[config.mk]
export PLATFORM = ihp-sg13g2
export DESIGN_NAME = manchester_rx
export DESIGN_NICKNAME = d
export VERILOG_FILES = /design/src/rtl/manchester_pkg.sv /design/src/rtl/sync_2ff.sv /design/src/rtl/manchester_rx.sv
export SDC_FILE = /design/constraint.sdc
export NUM_CORES = 1
export LEC_CHECK = 0
export CAP_MARGIN = 20
export CORE_MARGIN = 24
export CORE_UTILIZATION = 45
export CTS_BUF_LIST = sg13g2_buf_4
export CTS_CLUSTER_DIAMETER = 200
export CTS_CLUSTER_SIZE = 4
export DETAILED_ROUTE_END_ITERATION = 7
export DONT_BUFFER_PORTS = 1
export MAX_ROUTING_LAYER = Metal4
export SYNTH_ARGS = -nofsm -noshare
export SYNTH_HDL_FRONTEND = slang
export SYNTH_HIERARCHICAL = 1
export SYNTH_SLANG_ARGS = --single-unit
[constraint.sdc]
create_clock -name clk -period 1.9 [get_ports clk]
set_clock_uncertainty 0.1 [all_clocks]
set_input_delay 0.095 -clock clk [delete_from_list [all_inputs] [get_ports clk]]
set_output_delay 0.095 -clock clk [all_outputs]
set_load 0.01 [all_outputs]
[src/rtl/manchester_pkg.sv]
// Shared types and timing constants for the Manchester receiver.
// Sample offsets are derived from the per-bit oversampling ratio.
package manchester_pkg;

  typedef enum logic [2:0] {
    S_IDLE,
    S_START_CHK,
    S_DATA,
    S_DONE,
    S_REARM
  } state_t;

  localparam int   OS_DEF    = 8;
  localparam logic LINE_IDLE = 1'b0;

  function automatic int qtr_off(input int os);
    return os / 4;
  endfunction

  function automatic int three_qtr_off(input int os);
    return (3 * os) / 4;
  endfunction

  function automatic int five_qtr_off(input int os);
    return (5 * os) / 4;
  endfunction

  localparam int QTR_DEF   = qtr_off(OS_DEF);
  localparam int TQTR_DEF  = three_qtr_off(OS_DEF);
  localparam int FQTR_DEF  = five_qtr_off(OS_DEF);

endpackage

[src/rtl/sync_2ff.sv]
// Two-flop synchronizer for a single asynchronous input.
// Async active-low reset drives both stages to 0.
module sync_2ff (
  input  logic i_clk,
  input  logic i_rst_n,
  input  logic i_d,
  output logic o_q
);

  logic r_meta;
  logic r_sync;

  always_ff @(posedge i_clk or negedge i_rst_n) begin
    if (!i_rst_n) begin
      r_meta <= 1'b0;
      r_sync <= 1'b0;
    end else begin
      r_meta <= i_d;
      r_sync <= r_meta;
    end
  end

  assign o_q = r_sync;

endmodule

[src/rtl/manchester_rx.sv]
// Oversampling Manchester frame decoder, start bit '1', data MSB first.
// Define MANCH_PARITY_EN to expect a trailing even-parity bit.
module manchester_rx
  import manchester_pkg::*;
#(
  parameter int OVERSAMPLE = OS_DEF,
  parameter int DATA_W     = 8
) (
  input  logic              clk,
  input  logic              rst_n,
  input  logic              line_in,
  output logic [DATA_W-1:0] data_out,
  output logic              data_valid,
  output logic              frame_err,
  output logic              busy,
  output logic              parity_err
);

  localparam int CW = $clog2(OVERSAMPLE);
  localparam int BW = $clog2(DATA_W + 1);

  localparam logic [CW-1:0] PH_Q    = CW'(qtr_off(OVERSAMPLE));
  localparam logic [CW-1:0] PH_3Q   = CW'(three_qtr_off(OVERSAMPLE));
  localparam logic [CW-1:0] PH_5Q   =
    CW'(five_qtr_off(OVERSAMPLE) - OVERSAMPLE);
  localparam logic [CW-1:0] PH_LAST = CW'(OVERSAMPLE - 1);
  localparam logic [BW-1:0] BIT_MAX = BW'(DATA_W);

`ifdef MANCH_PARITY_EN
  localparam logic [BW-1:0] BIT_LAST = BW'(DATA_W);
`else
  localparam logic [BW-1:0] BIT_LAST = BW'(DATA_W - 1);
`endif

  logic              w_s;
  logic              w_rise;
  logic [CW-1:0]     w_cnt_nxt;
  logic [DATA_W-1:0] w_word;
  logic              w_par_bad;

  state_t            r_state;
  logic              r_s_d;
  logic [CW-1:0]     r_cnt;
  logic [BW-1:0]     r_bit;
  logic              r_first;
  logic [DATA_W-1:0] r_shift;
  logic [DATA_W-1:0] r_data;
  logic              r_valid;
  logic              r_ferr;
  logic              r_perr;
  logic              r_busy;

  sync_2ff u_sync (
    .i_clk   (clk),
    .i_rst_n (rst_n),
    .i_d     (line_in),
    .o_q     (w_s)
  );

  assign w_rise    = (w_s != LINE_IDLE) && (r_s_d == LINE_IDLE);
  assign w_cnt_nxt = (r_cnt == PH_LAST) ? '0 : r_cnt + CW'(1);

`ifdef MANCH_PARITY_EN
  assign w_word    = r_shift;
  assign w_par_bad = (^r_shift) != w_s;
`else
  assign w_word    = {r_shift[DATA_W-2:0], w_s};
  assign w_par_bad = 1'b0;
`endif

  // r_cnt tracks the phase within the current bit period
  always_ff @(posedge clk or negedge rst_n) begin
    if (!rst_n) begin
      r_state <= S_IDLE;
      r_s_d   <= 1'b0;
      r_cnt   <= '0;
      r_bit   <= '0;
      r_first <= 1'b0;
      r_shift <= '0;
      r_data  <= '0;
      r_valid <= 1'b0;
      r_ferr  <= 1'b0;
      r_perr  <= 1'b0;
      r_busy  <= 1'b0;
    end else begin
      r_s_d   <= w_s;
      r_valid <= 1'b0;
      r_ferr  <= 1'b0;
      r_perr  <= 1'b0;
      unique case (r_state)
        S_IDLE: begin
          if (w_rise) begin
            r_state <= S_START_CHK;
            r_busy  <= 1'b1;
            r_cnt   <= CW'(1);
            r_bit   <= '0;
          end
        end
        S_START_CHK: begin
          r_cnt <= w_cnt_nxt;
          if (r_cnt == PH_Q) begin
            if (w_s != LINE_IDLE) begin
              r_state <= S_DATA;
            end else begin
              r_state <= S_IDLE;
              r_busy  <= 1'b0;
            end
          end
        end
        S_DATA: begin
          r_cnt <= w_cnt_nxt;
          if (r_cnt == PH_3Q) r_first <= w_s;
          if (r_cnt == PH_5Q) begin
            if (w_s == r_first) begin
              r_ferr  <= 1'b1;
              r_state <= S_REARM;
              r_cnt   <= '0;
            end else begin
              if (r_bit != BIT_MAX) r_bit <= r_bit + BW'(1);
              if (r_bit < BIT_MAX)
                r_shift <= {r_shift[DATA_W-2:0], w_s};
              if (r_bit == BIT_LAST) begin
                r_state <= S_DONE;
                r_data  <= w_word;
                r_valid <= 1'b1;
                r_perr  <= w_par_bad;
              end
            end
          end
        end
        S_DONE: begin
          r_state <= S_REARM;
          r_cnt   <= '0;
        end
        S_REARM: begin
          if (w_s != LINE_IDLE) begin
            r_cnt <= '0;
          end else if (r_cnt == PH_LAST) begin
            r_state <= S_IDLE;
            r_busy  <= 1'b0;
          end else begin
            r_cnt <= r_cnt + CW'(1);
          end
        end
        default: begin
          r_state <= S_IDLE;
          r_busy  <= 1'b0;
        end
      endcase
    end
  end

  assign data_out   = r_data;
  assign data_valid = r_valid;
  assign frame_err  = r_ferr;
  assign busy       = r_busy;
  assign parity_err = r_perr;

endmodule

After elaboration in Yosys (flattened, before gate mapping)
Cells that the tools add are included.
Widths: inputs -> output; s select.
- logic and storage cells: 83
- register bits after elaboration: 32
- output and inout port bits: 12
- input port bits: 3
- multiplexer cells: 33
- reduce and logical (&&, ||, !) cells: 12
- magnitude comparators: 1
- eq/ne operators: 20
- add/subtract/negate cells: 2
- bitwise logic cells: 3
- operator list (operator ; number):
    $mux 3 ; 12
    $pmux 3 s5 ; 2
    $mux 4 ; 4
    $ne 2x2->1 const B ; 8
    $mux 1 ; 12
    $reduce_and 6->1 ; 2
    $eq 3x2->1 const B ; 3
    $eq 3x3->1 const B ; 3
    $pmux 4 s2 ; 1
    $reduce_and 4->1 ; 2
    $reduce_and 5->1 ; 1
    $reduce_bool 5->1 ; 1
    $add 4x1->4 const B ; 1
    $eq 4x3->1 const B ; 1
    $lt 4x4->1 const B ; 1
    $ne 4x4->1 const B ; 1
    $pmux 1 s4 ; 1
    $add 3x1->3 const B ; 1
    $eq 3x1->1 const B ; 1
    $logic_not 3->1 ; 1
    $ne 3x2->1 const B ; 1
    $ne 3x3->1 const B ; 1
    $not 1->1 ; 3
    $reduce_and 3->1 ; 1
    other kinds (6) ; 6

Depth between registers and ports, before layout
Gate-level depths: netlist of run 1.
- depth in word-level cells: 5
- depth in mapped cells: 8
- depth with buffers taken out: 5

By module
Netlist of run 1, hierarchy kept.
- by module, submodules not included (module ; cells an instance ; area each (µm²) ; seq. area each (µm²) ; times used):
    manchester_rx ; 153 ; 2772.2 ; 1469.7 ; 1
    sync_2ff ; 2 ; 98.0 ; 98.0 ; 1

Worst setup path before layout of run 1
No wires, ideal clock.
- kind: register -> register
- start point: reg u_sync.r_sync (netlist: u_sync/o_q)
- end point: reg r_data[0] (netlist: data_out[0])
- buffers on the path: 3
- required time: 1.678 ns
- slack: 0.457 ns
- clock period less this slack: 1.443 ns
- library setup time: 0.122 ns
- stages on the path, launching flop included: 9
- arrival: 1.222 ns
- path through: dfrbpq_1 > buf_8 > xor2_1 > nand3_1 > buf_4 > nor3_2 > nor2b_2 > buf_8 > mux2_1
- cells in the longest elaborated chain, start to end: 3
- RTL lines (item ; RTL line ; source):
    from (decl) ; sync_2ff.sv:11 ; logic r_sync;
    from (signal assigned) ; sync_2ff.sv:19 ; r_sync <= r_meta;
    $eq 1x1->1 ; manchester_rx.sv:114 ; if (w_s == r_first) begin
    $not 1->1 (no source line) ; -- ;
    $reduce_and 4->1 (no source line) ; -- ;
    to (signal assigned) ; manchester_rx.sv:124 ; r_data <= w_word;
    to (decl) ; manchester_rx.sv:47 ; logic [DATA_W-1:0] r_data;
Several ways; a longest one is shown, not always the timed one.
A chain may end at the register's enable or synchronous reset.

Final worst setup path of run 1
Ends and elaborated chain as after synthesis.

==> metrics.txt, run 1 <==
initial antenna violation count=0; final worst-path cycle share=74.75%; xor-xnor portion of the synthesized cell area=0.5057%; Final #Nets=176; Via-to-Cell Ratio=6.760; final setup fails=0; time the worst path needs with I/O delays and setup=1.420 ns; power density over cell area=668.4 nW/um2; FF-to-FF path depth=6; CP endpoint kind=flip-flop; multi-input logic area=1154 um2; Syn Nets=158; Chip Width=127.9 um; final hold vios=0; largest area contributor in the synthesized netlist=dfrbpq_1; Seq cells post-synth=32; max-fanout violation count=0; layout cell share with drive strength beyond 1=7.602%; Routed Antenna Nets=0; Required @ worst endpoint=1.90 ns; post-CTS sizing=0; most common cell in the netlist=dfrbpq_1; flop2flop setup slack=0.48 ns; Chip Height=127.9 um; largest net degree at the start of global routing=33; Warnings, synthesis=4; # IOs=15; crit path DAT=1.42 ns; wirelength, routed=4.478 mm; kind of critical path=reg2reg; top post-synthesis cells by area=dfrbpq_1 (55%), mux2_1 (11%), o21ai_1 (5.1%), nand2_1 (3.3%), a21oi_1 (3.2%); Leakage=201.2 nW; Compound-Gate Fraction of Synth Area=11.50%; FF/Latch Area=1568 um2; CTS tree=done; global-route wire length before repair=7.070 mm; f_max=704.1 MHz; Max rail drop VDD=6327 uV; Mapped Avg Cell Area=18.52 um2; Area Overhead vs Synth=5.247%; num rows=20; Critical-path top delay cell=dfrbpq_1; RSZ-0062 raised after global routing=no; Post-synth top cells=dfrbpq_1 (32), mux2_1 (17), o21ai_1 (16); die area=16350 um2; Pins Over Slew Limit=0; # fillers=345; status=finished clean; Initial Util=47.65%; maximum clock path buffer count=2; diodes inserted=0; worst hold path class=reg2reg; Worst-Margin Slew=0.2368 ns; CTS clock-pin slew for the worst setup and hold paths=0.04 ns; Synth top area share=54.62%; Routed WL per cell=26.19 um; synth unique cells=30; Hold Slack=0.09234 ns; largest family of logic cells by synthesized area=simple AND/OR/NAND/NOR gates; 1st-pass router iterations=4; routed via count=1156; DRT iter0 DRCs=78; worst skew pair latency=0.22 ns; Mapped Area=2870 um2; Setup crit start=u_sync/o_q$_DFF_PN0_; Residual DRC=0; reg2reg end=data_out[0]$_DFFE_PN0P_; post-synthesis mux area share=10.75%; clock root cell=buf_4; CTS Hold Bufs=2; # port buffers=0; FF-to-FF Start=u_sync/o_q$_DFF_PN0_; Synth Instances=155; Worst path max stage delay=0.23 ns; Simple-Gate Fraction of Synth Area=17.45%; Setup TNS=0 ns; Placer Congestion=0.5454; critical-path cell list=xor2_1 -> nand3_1 -> nor3_2 -> nor2b_2 -> buf_1 -> mux2_1; post-synthesis sequential area ratio=54.62%; CP Max Fanout=6; HPWL after DPL=3.164 mm; GR Overflow Total=0; Slew HR=90.56%; Well-Tap Cells=0; total CTS buffers=9; crit start category=flip-flop; Max Cap Violations=0; CTS H-tree depth=3; ys flop type=dfrbpq_1; clk sinks=32; crit path to=data_out[0]$_DFFE_PN0P_; post-CTS setup buffers=0; CORE AREA=6024 um2; aggregate global-route resource usage=5.527%; vias in the first global route=1166
layout make-up:
| cell class | count | area share [%] |
|---|---|---|
| Sequential cell | 32 | 51.89 |
| Multi-Input combinational cell | 108 | 38.20 |
| Timing Repair Buffer | 16 | 4.444 |
| Clock buffer | 9 | 4.324 |
| Inverter | 5 | 0.9009 |
| Tie cell | 1 | 0.2402 |
per-layer routing:
layer	global-route usage (%)	share of wire, %	routed length [um]
Metal5	-	0	0
Metal2	9.902	52	2346
Metal3	6.412	45	2008
Metal4	0	2.8	124
state kept, by name, indices dropped and copies added, names as in the netlist:
register and flops:
data_out 8, r_shift 7, r_bit 4, r_cnt 3, r_state 3, busy 1, data_valid 1, frame_err 1
r_first 1, r_s_d 1, u_sync/o_q 1, u_sync/r_meta 1
per-stage QoR:
stage | utilization, % | std cells | setup slack [ns] | total power, W | area, um2
final | 50.15 | 171 | 0.4797 | 0.002019 | 3021
after global routing | 50.15 | 171 | 0.3471 | 0.002125 | 3021
after CTS | 49.55 | 166 | 0.4674 | 0.002019 | 2985
after detailed placement | 46.84 | 155 | 0.4840 | 0.001685 | 2821
after global placement | 46.84 | 155 | 0.5236 | 0.001671 | 2821
after floorplan | - | 155 | 0.4566 | 0.001578 | 2870
critical path, delay by kind of cell (launching register included):
kind / cells / cell delay, ns
mux: 1 / 0.20
buf+inv: 1 / 0.20
simple gates: 3 / 0.44
flops: 1 / 0.23
xor+xnor: 1 / 0.15
cells in the final DEF, fill, tap and decap left out, drive strengths merged:
cell type     n
nand3b        1
buf          23
nor4          2
nor2          9
inv           5
tielo         1
or2           1
nor2b         6
a221oi        1
dlygate4sd3   2
or4           1
a21o          2
nand2b        8
nand2        14
o21ai        16
nor3          4
a22oi         5
nand4         2
dfrbpq       32
xor2          1
nand3         3
and2          5
a21oi        10
mux2         17
worst min-delay path by stage:
| stage | slack [ns] | endpoint | cells past startpoint | start |
|---|---|---|---|---|
| floorplan | 0.03 | u_sync/r_meta$_DFF_PN0_ | 0 | line_in |
| global route | 0.11 | u_sync/o_q$_DFF_PN0_ | 0 | u_sync/r_meta$_DFF_PN0_ |
| detailed placement | 0.03 | u_sync/r_meta$_DFF_PN0_ | 0 | line_in |
| CTS | 0.09 | u_sync/o_q$_DFF_PN0_ | 0 | u_sync/r_meta$_DFF_PN0_ |
| global placement | 0.03 | u_sync/r_meta$_DFF_PN0_ | 0 | line_in |
| finish | 0.09 | u_sync/o_q$_DFF_PN0_ | 0 | u_sync/r_meta$_DFF_PN0_ |
report_power, final:
part           total (W)  internal (W)  switching [W]
clock network   0.000321      0.000173       0.000148
logic           0.000524      0.000212       0.000311
registers        0.00117       0.00109      0.0000843
total            0.00202       0.00148       0.000543
cells by family after synthesis:
group	after synthesis
buf+inv	14
xor+xnor	1
compound gates	34
other cells	1
mux	17
flops	32
simple gates	56
No activity file was read; power rests on OpenSTA's default activity.
==> run 2, diff against run 1 <==
ABC_AREA = 1   (was not set)
clock period = 1.5 ns   (was 1.9 ns; I/O delays follow)
==> metrics.txt, run 2 <==
Well-Tap Cells=0 (unchanged); aggregate global-route resource usage=5.362% (was 5.527%); die area=15920 um2 (was 16350 um2); post-synthesis sequential area ratio=57.03% (was 54.62%); RSZ-0062 raised after global routing=no (unchanged); Max rail drop VDD=8341 uV (was 6327 uV); Hold Crit Start=u_sync/r_meta$_DFF_PN0_ (unchanged); clock root cell=buf_4 (unchanged); f_max=719.0 MHz (was 704.1 MHz); maximum clock path buffer count=2 (unchanged); # IOs=15 (unchanged); Required @ worst endpoint=1.49 ns (was 1.90 ns); Seq cells post-synth=32 (unchanged); Area Overhead vs Synth=6.799% (was 5.247%); Syn Nets=178 (was 158); final worst-path cycle share=92.72% (was 74.75%); synth unique cells=22 (was 30); power density over cell area=769.5 nW/um2 (was 668.4 nW/um2); Chip Width=126.2 um (was 127.9 um); max-fanout violation count=0 (unchanged); post-CTS setup buffers=0 (unchanged); Placed Instances=175 (was 155); global-route wire length before repair=6.854 mm (was 7.070 mm); diodes inserted=0 (unchanged); CORE AREA=5879 um2 (was 6024 um2); Hold Slack=0.09566 ns (was 0.09234 ns); Worst-Margin Slew=0.2283 ns (was 0.2368 ns); initial antenna violation count=0 (unchanged); most common cell in the netlist=nand2_1 (was dfrbpq_1); num rows=20 (unchanged); Max Cap Violations=0 (unchanged); Mapped Area=2749 um2 (was 2870 um2); CP Max Fanout=8 (was 6); Slew HR=90.89% (was 90.56%); Placer Congestion=0.5583 (was 0.5454); Final #Nets=197 (was 176); largest net degree at the start of global routing=33 (unchanged); Chip Height=126.2 um (was 127.9 um); Residual DRC=0 (unchanged); Routed WL per cell=22.54 um (was 26.19 um); layout cell share with drive strength beyond 1=9.375% (was 7.602%); # port buffers=0 (unchanged); worst hold stages=0 (unchanged); worst hold path class=reg2reg (unchanged); setup slack at placement=0.1414 ns (was 0.4840 ns); Mapped Avg Cell Area=15.71 um2 (was 18.52 um2); max FFs per register=8 (unchanged); Pins Over Slew Limit=0 (unchanged); CTS H-tree depth=3 (unchanged); Routed Antenna Nets=0 (unchanged); final setup fails=0 (unchanged); # fillers=341 (was 345); time the worst path needs with I/O delays and setup=1.391 ns (was 1.420 ns); crit start category=flip-flop (unchanged); crit path DAT=1.38 ns (was 1.42 ns); HPWL after DPL=3.029 mm (was 3.164 mm); Final Non-Filler Cells=192 (was 171); Synth Instances=175 (was 155); FF-to-FF Start=r_state[0]$_DFFE_PN0P_ (was u_sync/o_q$_DFF_PN0_); kind of critical path=reg2reg (unchanged); Initial Util=46.76% (was 47.65%); most frequent cells in the layout=nand2_1 (41), dfrbpq_1 (32), o21ai_1 (22), inv_1 (20), nand3_1 (14) (was dfrbpq_1 (32), mux2_1 (17), o21ai_1 (16), buf_1 (14), nand2_1 (13)); final worst slack=0.1091 ns (was 0.4797 ns); CP endpoint kind=flip-flop (unchanged); Warnings, synthesis=4 (unchanged); total CTS buffers=9 (unchanged); Setup TNS=0 ns (unchanged); GR Overflow Total=0 (unchanged); commonest non-fill, non-tap cell in the layout=nand2_1 (was dfrbpq_1); DRT iter0 DRCs=83 (was 78); CTS clock-pin slew for the worst setup and hold paths=0.04 ns (about the same); status=finished clean (unchanged); CTS tree=done (unchanged); ys flop type=dfrbpq_1 (unchanged); Leakage=195.0 nW (was 201.2 nW); CTS Hold Bufs=2 (unchanged); final hold vios=0 (unchanged); post-CTS sizing=0 (unchanged); routed via count=1171 (was 1156); largest area contributor in the synthesized netlist=dfrbpq_1 (unchanged); top post-synthesis cells by area=dfrbpq_1 (57%), nand2_1 (11%), o21ai_1 (7.3%), nand3_1 (4.6%), inv_1 (4.0%) (was dfrbpq_1 (55%), mux2_1 (11%), o21ai_1 (5.1%), nand2_1 (3.3%), a21oi_1 (3.2%)); 1st-pass router iterations=4 (unchanged); Setup crit start=r_state[0]$_DFFE_PN0P_ (was u_sync/o_q$_DFF_PN0_); clk sinks=32 (unchanged); wirelength, routed=4.328 mm (was 4.478 mm); Via-to-Cell Ratio=6.099 (was 6.760); Post-synth top cells=nand2_1 (41), dfrbpq_1 (32), o21ai_1 (22) (was dfrbpq_1 (32), mux2_1 (17), o21ai_1 (16)); Synth top area share=57.03% (was 54.62%); worst skew pair latency=0.22 ns (about the same); FF-to-FF path depth=8 (was 6); vias in the first global route=1168 (was 1166)
-- run 2: changes by cell type in the layout (fill, tap and decap cells not counted), moves of 6 or more --
cell,before,now
nand2_1,13,41
mux2_1,17,0
inv_1,5,20
nand2b_1,8,1
o21ai_1,16,22
nand3_1,3,14
-- run 2: routing by layer --
metal	GRT usage [%]	vias to the layer above	share of wire [%]	routed length (um)
Metal2	9.737	528	53	2303
Metal5	-	-	0	0
Metal3	6.114	19	44	1921
Metal1	-	624	-	-
Metal4	0	0	2.4	103
-- run 2: cells by family (layout without fill, tap and decap cells) --
logic type	count (synthesis)	in the layout	share of synthesized area, %
AND/OR/NAND/NOR	89	89	27.00
other	1	1	0.2640
flip-flops	32	32	57.03
buffers and inverters	24	41	5.743
XOR/XNOR	2	2	1.056
AO/OA/AOI/OAI	27	27	8.911
-- run 2: area by class of cell --
cell class / count / area [um2] / area share, %
flip-flops and latches: 32 / 1568 / 53.40
multi-input cells: 118 / 1016 / 34.61
clock buffers: 9 / 130.6 / 4.450
inverters: 20 / 108.9 / 3.708
repair buffers: 12 / 105.2 / 3.585
tie cells: 1 / 7.258 / 0.2472
-- run 2: path summary, 6_finish.rpt --
kind | end | slack [ns]
worst max-delay path | r_shift[3]$_DFFE_PN0P_ | 0.11
worst min-delay path | u_sync/o_q$_DFF_PN0_ | 0.1
worst max register to register | r_shift[3]$_DFFE_PN0P_ | 0.11
worst min register to register | u_sync/o_q$_DFF_PN0_ | 0.1
max in group asynchronous | data_out[1]$_DFFE_PN0P_ | 0.46
min in group asynchronous | r_state[2]$_DFFE_PN0P_ | 0.39
-- run 2: critical path: stages, from the launching register on --
cell and delay, ns:
dfrbpq_1 0.23, nor2_2 0.09, nand2_2 0.12, nor2_2 0.14, nand2_2 0.10, nor2_2 0.13
buf_1 0.18, buf_1 0.12, o21ai_1 0.07
-- run 2: power by group --
| group | switching (W) | internal [W] |
|---|---|---|
| Sequential | 0.0000776 | 0.00131 |
| Combinational | 0.000293 | 0.000173 |
| Clock | 0.000188 | 0.000219 |
-- run 2: metrics by stage --
stage	util (%)	power, W	cell area (um2)
floorplan	-	0.001756	2749
global placement	46.42	0.001832	2729
detailed placement	46.42	0.001843	2729
CTS	49.20	0.002264	2892
global route	49.94	0.002385	2936
finish	49.94	0.002259	2936
==> run 3, diff against run 2 <==
CORE_ASPECT_RATIO = 0.6   (was not set)
MAX_ROUTING_LAYER = not set   (was Metal4)
SYNTH_HIERARCHICAL = not set   (was 1)
==> metrics.txt, run 3 <==
Pins Over Slew Limit=0 (unchanged); Chip Width=152.0 um (was 126.2 um); Via-to-Cell Ratio=6.052 (was 6.099); commonest non-fill, non-tap cell in the layout=nand2_1 (unchanged); Synth Instances=193 (was 175); Top delay family on crit path=simple AND/OR/NAND/NOR gates (unchanged); most common cell in the netlist=nand2_1 (unchanged); most frequent cells in the layout=nand2_1 (52), dfrbpq_1 (32), inv_1 (20), nor2_1 (19), a21oi_1 (14) (was nand2_1 (41), dfrbpq_1 (32), o21ai_1 (22), inv_1 (20), nand3_1 (14)); initial antenna violation count=0 (unchanged); critical-path cell list=inv_1 -> nand3_1 -> nor2_2 -> nand2_2 -> nor2_2 -> buf_1 -> nor2_1 -> a21oi_1 (was nor2_2 -> nand2_2 -> nor2_2 -> nand2_2 -> nor2_2 -> buf_1 -> buf_1 -> o21ai_1); Synth top area share=53.63% (was 57.03%); Metal3 GRT Util=7.422% (was 6.114%); setup slack at placement=0.2563 ns (was 0.1414 ns); Chip Height=110.4 um (was 126.2 um); final hold vios=0 (unchanged); final setup fails=0 (unchanged); routed via count=1271 (was 1171); RSZ-0062 raised after global routing=no (unchanged); part of the power in registers=59.0% (was 61.3%); time the worst path needs with I/O delays and setup=1.268 ns (was 1.391 ns); clk sinks=32 (unchanged); power density over cell area=782.0 nW/um2 (was 769.5 nW/um2); worst skew pair latency=0.22 ns (about the same); post-synthesis sequential area ratio=53.63% (was 57.03%); status=finished clean (unchanged); kind of critical path=reg2reg (unchanged); 1st-pass router iterations=4 (unchanged); clock group share of total power=16.9% (was 18.0%); Required @ worst endpoint=1.50 ns (was 1.49 ns); Routed Antenna Nets=0 (unchanged); CTS H-tree depth=3 (unchanged); CP endpoint kind=flip-flop (unchanged); # IOs=15 (unchanged); Critical-path top delay cell=dfrbpq_1 (unchanged); diodes inserted=0 (unchanged); crit start category=flip-flop (unchanged); Placer Congestion=0.4806 (was 0.5583); f_max=788.5 MHz (was 719.0 MHz); Residual DRC=0 (unchanged); aggregate global-route resource usage=3.985% (was 5.362%); wirelength, routed=4.624 mm (was 4.328 mm); die area=16790 um2 (was 15920 um2); CORE AREA=5879 um2 (unchanged); Area Overhead vs Synth=5.152% (was 6.799%); Metal2 global-route usage=8.518% (was 9.737%); Final #Nets=215 (was 197); HPWL after DPL=3.341 mm (was 3.029 mm); num rows=15 (was 20); Pint=0.001743 W (was 0.001700 W); Leakage=190.3 nW (was 195.0 nW); max-fanout violation count=0 (unchanged); Worst-Margin Slew=0.2454 ns (was 0.2283 ns); worst hold path class=reg2reg (unchanged); GR Overflow Total=0 (unchanged); WP buf/inv=2 (unchanged); max FFs per register=8 (unchanged); Setup TNS=0 ns (unchanged); CTS clock-pin slew for the worst setup and hold paths=0.04 ns (about the same); Seq cells post-synth=32 (unchanged); Mapped Avg Cell Area=15.15 um2 (was 15.71 um2); Warnings, synthesis=1 (was 4); Slew HR=90.21% (was 90.89%); synth unique cells=21 (was 22); Post-synth top cells=nand2_1 (52), dfrbpq_1 (32), inv_1 (20) (was nand2_1 (41), dfrbpq_1 (32), o21ai_1 (22)); Initial Util=49.72% (was 46.76%); Max Cap Violations=0 (unchanged); vias in the first global route=1298 (was 1168); most frequent CP cell=nor2_2 (unchanged); largest net degree at the start of global routing=33 (unchanged); Switch Pwr=0.0006603 W (was 0.0005585 W); combinational cell fraction of total power=24.1% (was 20.6%); Mapped Area=2923 um2 (was 2749 um2); largest area contributor in the synthesized netlist=dfrbpq_1 (unchanged); layout cell share with drive strength beyond 1=8.571% (was 9.375%); final worst slack=0.2318 ns (was 0.1091 ns); crit path DAT=1.27 ns (was 1.38 ns); Sw Ratio=27.47% (was 24.72%); gr busiest metal=Metal2 (unchanged); DRT iter0 DRCs=105 (was 83); maximum clock path buffer count=2 (unchanged); CTS tree=done (unchanged); Well-Tap Cells=0 (unchanged); Routed WL per cell=22.02 um (was 22.54 um); Syn Nets=196 (was 178); total CTS buffers=9 (unchanged); post-CTS setup buffers=0 (unchanged); Max rail drop VDD=7746 uV (was 8341 uV); global-route wire length before repair=7.430 mm (was 6.854 mm); top post-synthesis cells by area=dfrbpq_1 (54%), nand2_1 (13%), nor2_1 (4.7%), a21oi_1 (4.3%), inv_1 (3.7%) (was dfrbpq_1 (57%), nand2_1 (11%), o21ai_1 (7.3%), nand3_1 (4.6%), inv_1 (4.0%)); # port buffers=0 (unchanged); Worst path max stage delay=0.23 ns (about the same); CP Max Fanout=8 (unchanged); ys flop type=dfrbpq_1 (unchanged); # fillers=329 (was 341); clock root cell=buf_4 (unchanged); Metal4 Use GR=0.02704% (was 0%); final worst-path cycle share=84.55% (was 92.72%)
[run 3: worst paths after layout]
check                                                to  slack [ns]  cells past startpoint                    start
worst min register to register     u_sync.o_q$_DFF_PN0_        0.09                      0  u_sync.r_meta$_DFF_PN0_
worst max-delay path            data_out[0]$_DFFE_PN0P_        0.23                      8   r_state[0]$_DFFE_PN0P_
worst min-delay path               u_sync.o_q$_DFF_PN0_        0.09                      0  u_sync.r_meta$_DFF_PN0_
worst max register to register  data_out[0]$_DFFE_PN0P_        0.23                      8   r_state[0]$_DFFE_PN0P_
min in group asynchronous        r_shift[5]$_DFFE_PN0P_        0.30                      1                    rst_n
max in group asynchronous       data_out[6]$_DFFE_PN0P_        0.42                      3                    rst_n
[run 3: per-layer routing]
| layer | vias to the layer above | wire [um] |
|---|---|---|
| Metal4 | 5 | 52 |
| Metal2 | 571 | 2103 |
| Metal5 | - | 36 |
| Metal3 | 22 | 2432 |
| Metal1 | 673 | - |
[run 3: worst register-to-register path, stage by stage (launching register included)]
cell,delay [ns]
dfrbpq_1,0.23
inv_1,0.08
nand3_1,0.12
nor2_2,0.09
nand2_2,0.08
nor2_2,0.12
buf_1,0.19
nor2_1,0.07
a21oi_1,0.06
[run 3: power by group through the flow]
stage / sequential, W / combinational, W / clock [W]
after floorplan: 0.00140 / 0.000449 / 0
after global placement: 0.00142 / 0.000537 / 0
after detailed placement: 0.00143 / 0.000551 / 0
after CTS: 0.00142 / 0.000565 / 0.000417
after global routing: 0.00143 / 0.000662 / 0.000455
final: 0.00142 / 0.000579 / 0.000407
[run 3: kinds of logic after synthesis]
logic type	synth area share, %
AOI/OAI and AO/OA	8.256
other	0.2483
and+or+nand+nor	28.49
xor gates and xnor gates	1.986
DFF	53.63
buffers and inverters	7.387
[run 3: area by class of cell]
cell class / count / area, um2 / share of cell area (%)
multi-input cells: 134 / 1132 / 36.84
tie cells: 1 / 7.258 / 0.2361
flip-flops and latches: 32 / 1568 / 51.00
inverters: 20 / 108.9 / 3.542
repair buffers: 14 / 127.0 / 4.132
clock buffers: 9 / 130.6 / 4.250
[run 3: what timing repair did]
item / CTS / global route
endpoints found under the hold margin: 33 / 0
hold buffers: 2 / 0
gates resized for setup: 0 / 0
[run 3: per-stage QoR]
stage          hold slack [ns]  instances  area (um2)  power, W  util [%]
6_report               0.09132        210        3074  0.002403     52.28
5_1_grt                 0.1030        210        3074  0.002547     52.28
4_1_cts                0.09092        205        3037  0.002400     51.67
3_5_place_dp          0.007561        194        2874  0.001980     48.89
3_3_place_gp          0.007503        194        2874  0.001960     48.89
2_1_floorplan         0.007230        193        2923  0.001853         -
